File: config.mk
export PLATFORM = ihp-sg13g2
export DESIGN_NAME = ttl_event_scheduler
export DESIGN_NICKNAME = d
export VERILOG_FILES = /design/src/rtl/ttl_sched_pkg.sv /design/src/rtl/ttl_min_ts_select.sv /design/src/rtl/ttl_event_scheduler.sv
export SDC_FILE = /design/constraint.sdc
export NUM_CORES = 1
export LEC_CHECK = 0
export BUFFER_PORTS_ARGS = -buffer_cell sg13g2_buf_4
export CAP_MARGIN = 30
export CORE_ASPECT_RATIO = 1.1
export CORE_MARGIN = 20
export CORE_UTILIZATION = 42
export DETAILED_ROUTE_END_ITERATION = 10
export GPL_TIMING_DRIVEN = 0
export HOLD_SLACK_MARGIN = 0.06
export PLACE_DENSITY = 0.71
export SETUP_SLACK_MARGIN = 0.3
export SKIP_CTS_REPAIR_TIMING = 1
export SLEW_MARGIN = 5
export SYNTH_ARGS = -nofsm -noshare
export SYNTH_HDL_FRONTEND = slang
export SYNTH_HIERARCHICAL = 1
export SYNTH_SLANG_ARGS = --single-unit
export TNS_END_PERCENT = 100
File: constraint.sdc
create_clock -name clk -period 7.28 [get_ports clk]
set_clock_uncertainty 0.2 [all_clocks]
set_input_delay 1.456 -clock clk [delete_from_list [all_inputs] [get_ports clk]]
set_output_delay 1.456 -clock clk [all_outputs]
set_load 0.02 [all_outputs]
File: src/rtl/ttl_sched_pkg.sv
// Shared constants and helpers for the TTL event scheduler.
// An event word carries a 64-bit timestamp above a 64-bit payload.
package ttl_sched_pkg;

  localparam int TS_W        = 64;
  localparam int WORD_W      = 128;
  localparam int PAYLOAD_MSB = 63;
  localparam int TS_LSB      = PAYLOAD_MSB + 1;

  function automatic logic [TS_W-1:0] ts_of(input logic [WORD_W-1:0] word);
    return word[WORD_W-1:TS_LSB];
  endfunction

endpackage

File: src/rtl/ttl_min_ts_select.sv
// Earliest-timestamp selector: a balanced compare tree over the valid heads.
// Timestamp ties go to the requester closest at or after rr_ptr.
module ttl_min_ts_select
  import ttl_sched_pkg::*;
#(
  parameter int NUM_REQ = 4
) (
  input  logic [NUM_REQ-1:0]         valid,
  input  logic [NUM_REQ*TS_W-1:0]    ts,
  input  logic [$clog2(NUM_REQ)-1:0] rr_ptr,
  output logic [NUM_REQ-1:0]         grant,
  output logic                       any_valid,
  output logic [TS_W-1:0]            min_ts
);

  localparam int IW = $clog2(NUM_REQ);
  localparam int P  = 1 << IW;

  always_comb begin : tree
    logic            nv   [1:2*P-1];
    logic [TS_W-1:0] nts  [1:2*P-1];
    logic [IW-1:0]   nidx [1:2*P-1];
    logic [IW-1:0]   npos [1:2*P-1];
    logic            take_r;
    int              d;

    for (int k = 1; k < 2*P; k++) begin
      nv[k]   = 1'b0;
      nts[k]  = '0;
      nidx[k] = '0;
      npos[k] = '0;
    end
    take_r = 1'b0;
    d      = 0;

    // Leaves carry their distance from rr_ptr so ties resolve round-robin.
    for (int i = 0; i < NUM_REQ; i++) begin
      d = i - int'(rr_ptr);
      if (d < 0) d = d + NUM_REQ;
      nv[P+i]   = valid[i];
      nts[P+i]  = ts[i*TS_W +: TS_W];
      nidx[P+i] = i[IW-1:0];
      npos[P+i] = d[IW-1:0];
    end

    for (int k = P-1; k >= 1; k--) begin
      take_r = nv[2*k+1] &&
               (!nv[2*k] ||
                (nts[2*k+1] < nts[2*k]) ||
                ((nts[2*k+1] == nts[2*k]) && (npos[2*k+1] < npos[2*k])));
      nv[k]   = take_r ? nv[2*k+1]   : nv[2*k];
      nts[k]  = take_r ? nts[2*k+1]  : nts[2*k];
      nidx[k] = take_r ? nidx[2*k+1] : nidx[2*k];
      npos[k] = take_r ? npos[2*k+1] : npos[2*k];
    end

    grant     = '0;
    any_valid = nv[1];
    min_ts    = nv[1] ? nts[1] : '0;
    if (nv[1]) grant[nidx[1]] = 1'b1;
  end

endmodule

File: src/rtl/ttl_event_scheduler.sv
// Merges timestamped TTL event streams into one GPO channel, earliest first,
// with a registered output stage and a sticky out-of-order detector.
module ttl_event_scheduler
  import ttl_sched_pkg::*;
#(
  parameter int NUM_REQ = 4
) (
  input  logic                      clk,
  input  logic                      reset_n,
  input  logic [NUM_REQ-1:0]        req_valid,
  input  logic [NUM_REQ*WORD_W-1:0] req_data,
  output logic [NUM_REQ-1:0]        req_ready,
  output logic [WORD_W-1:0]         gpo_in,
  output logic                      gpo_valid,
  input  logic                      busy,
  input  logic                      clear_error,
  output logic                      order_error,
  output logic [TS_W-1:0]           error_ts,
  output logic [31:0]               issue_count
);

  localparam int IW = $clog2(NUM_REQ);

  logic [NUM_REQ*TS_W-1:0] req_ts;
  logic [NUM_REQ-1:0]      grant;
  logic                    any_valid;
  logic [TS_W-1:0]         min_ts;
  logic [IW-1:0]           rr_ptr;
  logic [IW-1:0]           sel_idx;
  logic [IW-1:0]           rr_next;
  logic [WORD_W-1:0]       sel_word;
  logic [TS_W-1:0]         last_ts;
  logic                    issued_any;
  logic                    load;
  logic                    fire;
  logic                    consume;
  logic                    violation;

  always_comb begin
    req_ts = '0;
    for (int i = 0; i < NUM_REQ; i++)
      req_ts[i*TS_W +: TS_W] = ts_of(req_data[i*WORD_W +: WORD_W]);
  end

  ttl_min_ts_select #(.NUM_REQ(NUM_REQ)) u_select (
    .valid     (req_valid),
    .ts        (req_ts),
    .rr_ptr    (rr_ptr),
    .grant     (grant),
    .any_valid (any_valid),
    .min_ts    (min_ts)
  );

  always_comb begin
    sel_idx  = '0;
    sel_word = '0;
    for (int i = 0; i < NUM_REQ; i++) begin
      if (grant[i]) begin
        sel_idx  = i[IW-1:0];
        sel_word = req_data[i*WORD_W +: WORD_W];
      end
    end
  end

  assign rr_next   = (sel_idx == IW'(NUM_REQ-1)) ? '0 : sel_idx + 1'b1;
  assign load      = !gpo_valid || !busy;
  assign fire      = load && any_valid;
  assign consume   = gpo_valid && !busy;
  assign violation = fire && issued_any && (min_ts < last_ts);
  // Gated by reset_n so nothing is handed over while the register cannot load.
  assign req_ready = (load && reset_n) ? grant : '0;

  always_ff @(posedge clk or negedge reset_n) begin
    if (!reset_n) begin
      gpo_in     <= '0;
      gpo_valid  <= 1'b0;
      rr_ptr     <= '0;
      last_ts    <= '0;
      issued_any <= 1'b0;
    end else if (fire) begin
      gpo_in     <= sel_word;
      gpo_valid  <= 1'b1;
      rr_ptr     <= rr_next;
      last_ts    <= min_ts;
      issued_any <= 1'b1;
    end else if (consume) begin
      gpo_valid  <= 1'b0;
    end
  end

  // A fresh violation outranks a same-cycle clear.
  always_ff @(posedge clk or negedge reset_n) begin
    if (!reset_n) begin
      order_error <= 1'b0;
      error_ts    <= '0;
    end else if (violation) begin
      order_error <= 1'b1;
      if (!order_error || clear_error) error_ts <= min_ts;
    end else if (clear_error) begin
      order_error <= 1'b0;
    end
  end

  always_ff @(posedge clk or negedge reset_n) begin
    if (!reset_n)     issue_count <= '0;
    else if (consume) issue_count <= issue_count + 32'd1;
  end

endmodule

==> results by group, run 1 <==
Worst setup path
  – Worst Path Buf+Inv: 20
  – Crit-path max cell delay: 0.31 ns
  – Crit-path most repeated cell: buf_8
  – Slowest stage cell on the critical path: nand4_1
  – Startpoint Class: input pin
  – Worst Path Required: 5.62 ns
  – Worst r2r path cells: 42
  – Critical path class: input pin to output port
  – Crit-path max FO: 8
  – Critical Path End Type: output port
  – CP top delay family: buffers and inverters
  – Worst r2r src: rr_ptr[1]$_DFFE_PN0P_
  – FF-to-FF End: error_ts[40]$_DFFE_PN0P_
  – Flop2flop setup slack: 1.58 ns
  – Arr. time, crit path: 5.78 ns

Clocking
  – Reg clk slew, reported paths: 0.02 ns
  – CTS tree: built
  – Clk Tree Root Cell: buf_16
  – Worst skew pair latency: 0.30 ns
  – Clock sinks: 293
  – CTS Buffer Depth: 3
  – H-tree depth: 3
  – CTS Buf Count: 46

Yosys
  – Syn nets: 4,313
  – Synth unique cells: 38
  – Avg Cell Area, Syn: 13.37 µm²
  – Mapped Cells: 3,793
  – Top cells by area, synth: dfrbpq_1 (28%), o21ai_1 (6.6%), a221oi_1 (6.2%)
  – Cell area after synthesis: 0.05070 mm²
  – Synth area leader: dfrbpq_1
  – Seq cells post-synth: 293
  – Top cell type's share of synthesized area: 28.31%
  – Yosys warns: 4
  – Seq/Total Area, Yosys: 28.31%

Power and ir drop
  – Internal power: 5299 µW
  – Switching share of total power: 30.64%
  – Clk pwr share: 19.8%
  – Maximum VDD drop: 3304 µV
  – Power density over the cells: 110.0 mW/mm²
  – Seq pwr share: 39.5%
  – Static leakage: 3.636 µW
  – NetSw: 2342 µW
  – Logic gate share of total power: 40.7%

Route
  – Final WL: 208,200 µm
  – First drt pass iteration count: 5
  – Post-route ant nets: 0
  – # DRC: 0
  – Initial detailed-routing violation count: 3,698
  – Avg Vias per Cell: 7.137
  – Via Count: 36,033
  – Wire per inst: 41.23 µm

Min path
  – WHS Path Cells: 1
  – Hold Crit Start: issue_count[31]$_DFFE_PN0P_
  – Hold/Removal Path Class: register to register
  – Hold Path Sink: issue_count[31]$_DFFE_PN0P_

Global routing
  – GRT overflow: 0
  – Global Route Usage Sum: 17.09%
  – First-pass GRT wire length: 282,700 µm
  – Initial antenna violation count: 2
  – Number of global-route vias before repair: 33,470
  – Largest net degree at the start of global routing: 9

Final layout
  – N_diodes: 0
  – Nets: 5,567
  – Multi-input logic area: 0.03150 mm²
  – Area growth, synth to finish: 37.10%
  – FF+latch area: 0.01435 mm²
  – Share of cells above drive strength 1: 24.32%
  – Fillers: 6,500

Floorplanning
  – # rows: 95
  – TAP cells: 0
  – Die area: 0.1501 mm²
  – Die X-Extent: 371.3 µm
  – Vert. Die Dim: 404.4 µm
  – Initial Util: 42.69%
  – Core Box Area: 0.1188 mm²
  – I/O Pins: 750

STA
  – Hold Vio Cnt, Final: 0
  – Final period utilization: 102.1%
  – Slew @ Worst Pin: 0.4827 ns
  – # setup viols final: 25
  – Max-fanout violation count: 0
  – RSZ-0062 raised after global routing: yes
  – Final worst slack: -0.1557 ns
  – Final hold slack: 0.07982 ns
  – Max Fclk: 134.5 MHz
  – Count of pins over their slew limit: 0
  – Relative slew slack: 80.75%
  – Tmin final: 7.436 ns

Flow run
  – Max-cap viol count: 0

Place
  – GPL Wtd Cong: 0.6661
  – PortBufs: 746
  – Post-DP HPWL: 177,900 µm
  – Post-Place Worst Slack: -2.475 ns

Status
  – Failing checks: negative setup slack
  – Outcome: finished, violations left
[power groups by stage]
stage	logic, µW	registers, µW	clock network [µW]
2_1_floorplan	1420	3190	0
3_3_place_gp	2760	3040	0
3_5_place_dp	2890	3040	0
4_1_cts	2900	3030	1510
5_1_grt	3310	3060	1570
6_report	3110	3020	1510
[metrics by stage]
stage,setup TNS [ns],area [µm²],util (%),instances,power [µW]
after detailed placement,-296.54,63920,53.82,4869,5930
after global placement,-36.52,61520,51.81,4539,5806
final,-0.8227,69500,58.52,5049,7645
after CTS,-222.53,66170,55.71,4919,7440
after global routing,-10.04,69500,58.52,5049,7951
after floorplan,0,50700,-,3793,4616
[area by class of cell]
type                       instances  area share, %
inverter                         131          1.026
clock buffer                      50          3.232
multi-input combinational       2924          45.32
buffer                           445          7.445
sequential                       293          20.65
timing repair buffer            1206          22.32
[how the worst max path moves through the flow]
stage | startpoint | endpoint | slack, ns | depth (start not counted)
6_report | req_data[369] | req_ready[2] | -0.16 | 37
5_1_grt | req_data[369] | req_ready[3] | -0.31 | 41
4_1_cts | req_data[233] | req_ready[1] | -2.50 | 35
3_5_place_dp | req_data[233] | req_ready[1] | -2.48 | 35
3_3_place_gp | req_data[378] | req_ready[1] | -1.10 | 28
2_1_floorplan | req_data[253] | req_ready[3] | 0.93 | 29
[registers in the layout (all words and copies together) (netlist names)]
register	cells
rr_ptr	2
last_ts	64
error_ts	64
issued_any	1
gpo_valid	1
order_error	1
issue_count	32
gpo_in	128
[metal layers]
layer / global-route usage [%] / share of wire (%) / wire length, µm
Metal3: 26.38 / 43 / 88690
Metal4: 3.562 / 15 / 30230
Metal2: 39.92 / 42 / 88220
Metal5: 0.1133 / 0.50 / 1037
[cells by family (layout without fill, tap and decap cells)]
logic type | after synthesis | count (layout) | synth area share (%)
buf+inv | 576 | 1832 | 10.24
flops | 293 | 293 | 28.31
mux | 143 | 143 | 5.118
compound gates | 1005 | 1005 | 20.97
simple gates | 1618 | 1618 | 30.84
xor+xnor | 158 | 158 | 4.524
[layout by cell type, fill, tap and decap left out, drive strengths merged]
cell type	synthesis	routed
mux2	143	143
a21oi	310	310
o21ai	367	367
nor3	166	166
nand2b	148	148
buf	445	1701
or2	19	19
nand4	59	59
a21o	64	64
or4	11	11
or3	11	11
nor2	69	69
nand3b	13	13
xnor2	89	89
and4	20	20
xor2	69	69
and2	33	33
nand2	385	385
dfrbpq	293	293
and3	120	120
nor2b	220	220
a221oi	216	216
nand3	177	177
inv	131	131
nor4	167	167
a22oi	48	48
[cell usage after synthesis]
library cell,number
nand2b_1,148
nor2b_1,219
buf_2,80
and2_1,33
or4_1,11
and3_1,117
or2_1,19
buf_8,32
a22oi_1,48
dfrbpq_1,293
buf_16,3
o21ai_1,367
xor2_1,69
and3_2,3
nor4_1,109
nand2_2,6
a221oi_1,216
nand2_1,379
nand3_1,177
buf_1,266
nor3_2,2
inv_1,131
buf_4,64
and4_1,20
nor2b_2,1
a21oi_1,307
nor2_2,2
nand4_1,59
nor3_1,164
a21oi_2,3
nor4_2,58
a21o_2,1
or3_1,11
mux2_1,143
xnor2_1,89
nor2_1,67
nand3b_1,13
a21o_1,63
No activity file was read; power rests on OpenSTA's default activity.
==> run 2, diff against run 1 <==
- ABC_AREA: unset -> 1
- PLACE_DENSITY: 0.71 -> 0.73
==> run 2 against run 1 <==
Against the previous run: the flow now finishes without violations; register-to-register slack improved by 0.29 ns; synthesized area decreased by 14%; total power decreased by 10%; cell area decreased by 14%; via count decreased by 13%; setup slack improved by 0.61 ns; sequential power decreased by 4%.
==> results by group, run 2 <==
STA
  – Final worst slack: 0.4531 ns
  – RSZ-0062 raised after global routing: yes
  – Slew @ Worst Pin: 0.3772 ns
  – Final period utilization: 93.78%
  – Hold Vio Cnt, Final: 0
  – # setup viols final: 0
  – Tmin final: 6.827 ns
  – Setup TNS: 0 ns
  – Relative slew slack: 84.96%
  – Max Fclk: 146.5 MHz
  – Max-fanout violation count: 0
  – Count of pins over their slew limit: 0

Power and ir drop
  – Internal power: 4754 µW
  – Static leakage: 3.051 µW
  – Logic gate share of total power: 35.7%
  – Maximum VDD drop: 5317 µV
  – NetSw: 2116 µW
  – Power density over the cells: 115.0 mW/mm²
  – Seq pwr share: 42.4%
  – Clk pwr share: 21.9%
  – Switching share of total power: 30.79%

Final layout
  – Largest reg by FF count: gpo_in
  – Biggest regs: gpo_in: 128 flops, error_ts: 64 flops, last_ts: 64 flops
  – Post-layout util: 58.59%
  – Finished Cell Area: 0.05977 mm²
  – Share of cells above drive strength 1: 22.06%
  – Area growth, synth to finish: 37.24%
  – Nets: 5,363
  – Commonest non-fill, non-tap cells in the layout: nand2_1 (1,028), buf_4 (769), inv_1 (435), buf_1 (416), nor2_1 (306)
  – N_diodes: 0
  – Most common cell after layout, fill and taps aside: nand2_1
  – Largest register FFs: 128

Yosys
  – Syn nets: 4,263
  – Commonest cells in the netlist: nand2_1 (1,044), inv_1 (435), nor2_1 (317)
  – Synth area leader: dfrbpq_1
  – Top-count cell post-synth: nand2_1
  – Avg Cell Area, Syn: 11.64 µm²
  – Cell area after synthesis: 0.04355 mm²
  – Top cell type's share of synthesized area: 32.96%
  – Mapped Cells: 3,743
  – Seq/Total Area, Yosys: 32.96%
  – Most used DFF post-synth: dfrbpq_1
  – Synth unique cells: 36
  – Yosys warns: 4
  – Seq cells post-synth: 293
  – Top cells by area, synth: dfrbpq_1 (33%), nand2_1 (17%), a21oi_1 (6.4%)

Global routing
  – Largest net degree at the start of global routing: 11
  – First-pass GRT wire length: 246,800 µm
  – Initial antenna violation count: 0
  – GRT overflow: 0
  – Global Route Usage Sum: 17.35%
  – Number of global-route vias before repair: 28,962

Clocking
  – Worst skew pair latency: 0.29 ns
  – Clock sinks: 293
  – Reg clk slew, reported paths: 0.02 ns
  – H-tree depth: 3
  – Clk Tree Root Cell: buf_16
  – CTS tree: built
  – CTS Buffer Depth: 3
  – CTS Buf Count: 46

Status
  – Outcome: completed

Floorplanning
  – TAP cells: 0
  – I/O Pins: 750
  – Die area: 0.1311 mm²
  – Initial Util: 42.69%
  – # rows: 88
  – Core Box Area: 0.1020 mm²
  – Die X-Extent: 347.0 µm
  – Vert. Die Dim: 377.7 µm

Worst setup path
  – Slowest stage cell on the critical path: o21ai_1
  – Worst Path Required: 5.62 ns
  – Worst r2r path cells: 48
  – Arr. time, crit path: 5.17 ns
  – Crit-path max FO: 8
  – Crit-path most repeated cell: buf_8
  – Critical path class: input pin to output port
  – Crit-path max cell delay: 0.23 ns
  – Startpoint Class: input pin
  – Critical Path End Type: output port

Route
  – First drt pass iteration count: 5
  – # DRC: 0
  – Via Count: 31,481
  – Initial detailed-routing violation count: 3,092
  – Final WL: 182,400 µm
  – Avg Vias per Cell: 6.496
  – Wire per inst: 37.64 µm
  – Post-route ant nets: 0

Min path
  – WHS Path Cells: 1
  – Hold/Removal Path Class: register to register

Place
  – Post-DP HPWL: 158,600 µm
  – Post-Place Worst Slack: -1.076 ns
  – GPL Wtd Cong: 0.7243
  – Placed Area: 0.05623 mm²
  – PortBufs: 748

Flow run
  – Max-cap viol count: 0
-- run 2: cell count changes after synthesis, sizes merged, moves of 150 or more --
cell / change
nand2: +715
inv: +324
nor2: +260
buf: -219
a221oi: -215
a22oi: +197
nor2b: -177
nor4: -150
-- run 2: cell type report --
cell class	instances	area, µm²
repair buffers	1052	13630
fillers	5843	42250
clock buffers	49	2223
multi-input cells	2769	24250
clock inverters	2	12.70
inverters	455	2537
plain buffers	226	2767
flip-flops and latches	293	14350
-- run 2: power groups by stage --
stage | Combinational [µW] | Clock, µW | Sequential (µW)
final | 2450 | 1510 | 2910
after floorplan | 1010 | 0 | 3070
after global placement | 2230 | 0 | 2930
after CTS | 2350 | 1500 | 2910
after global routing | 2640 | 1560 | 2940
after detailed placement | 2340 | 0 | 2920
-- run 2: through the flow --
stage / power, µW / hold slack [ns] / cells
finish: 6874 / 0.08064 / 4846
global route: 7146 / 0.09670 / 4846
CTS: 6766 / 0.08565 / 4792
detailed placement: 5265 / 0.07918 / 4741
global placement: 5151 / 0.07360 / 4491
floorplan: 4075 / 0.06305 / 3743
-- run 2: metal layers --
layer	global-route usage, %	wire, µm	vias up
Metal1	-	-	14695
Metal2	39.81	76830	14724
Metal3	28.56	83310	2004
Metal4	2.387	21790	58
Metal5	0	458	-
-- run 2: cells by family (layout without fill, tap and decap cells) --
| logic type | after synthesis | count (layout) | synth area share (%) |
|---|---|---|---|
| DFF | 293 | 293 | 32.96 |
| AOI/OAI and AO/OA | 898 | 898 | 20.27 |
| and+or+nand+nor | 1830 | 1830 | 33.56 |
| xor gates and xnor gates | 41 | 41 | 1.367 |
| buffers and inverters | 681 | 1784 | 11.84 |
-- run 2: worst paths after layout --
| path | slack, ns | startpoint | to |
|---|---|---|---|
| max in group asynchronous | 4.41 | reset_n | gpo_in[82]$_DFFE_PN0P_ |
| min in group asynchronous | 1.36 | reset_n | error_ts[44]$_DFFE_PN0P_ |
| max | 0.45 | req_data[487] | req_ready[3] |
| min | 0.08 | issue_count[31]$_DFFE_PN0P_ | issue_count[31]$_DFFE_PN0P_ |
| min reg2reg | 0.08 | issue_count[31]$_DFFE_PN0P_ | issue_count[31]$_DFFE_PN0P_ |
| max reg2reg | 1.87 | rr_ptr[0]$_DFFE_PN0P_ | error_ts[52]$_DFFE_PN0P_ |
-- run 2: worst max-delay path: cells and delay by family --
| kind | cells | cell delay, ns |
|---|---|---|
| and+or+nand+nor | 21 | 1.63 |
| buffers and inverters | 14 | 1.37 |
| AOI/OAI and AO/OA | 4 | 0.59 |
| xor gates and xnor gates | 1 | 0.12 |
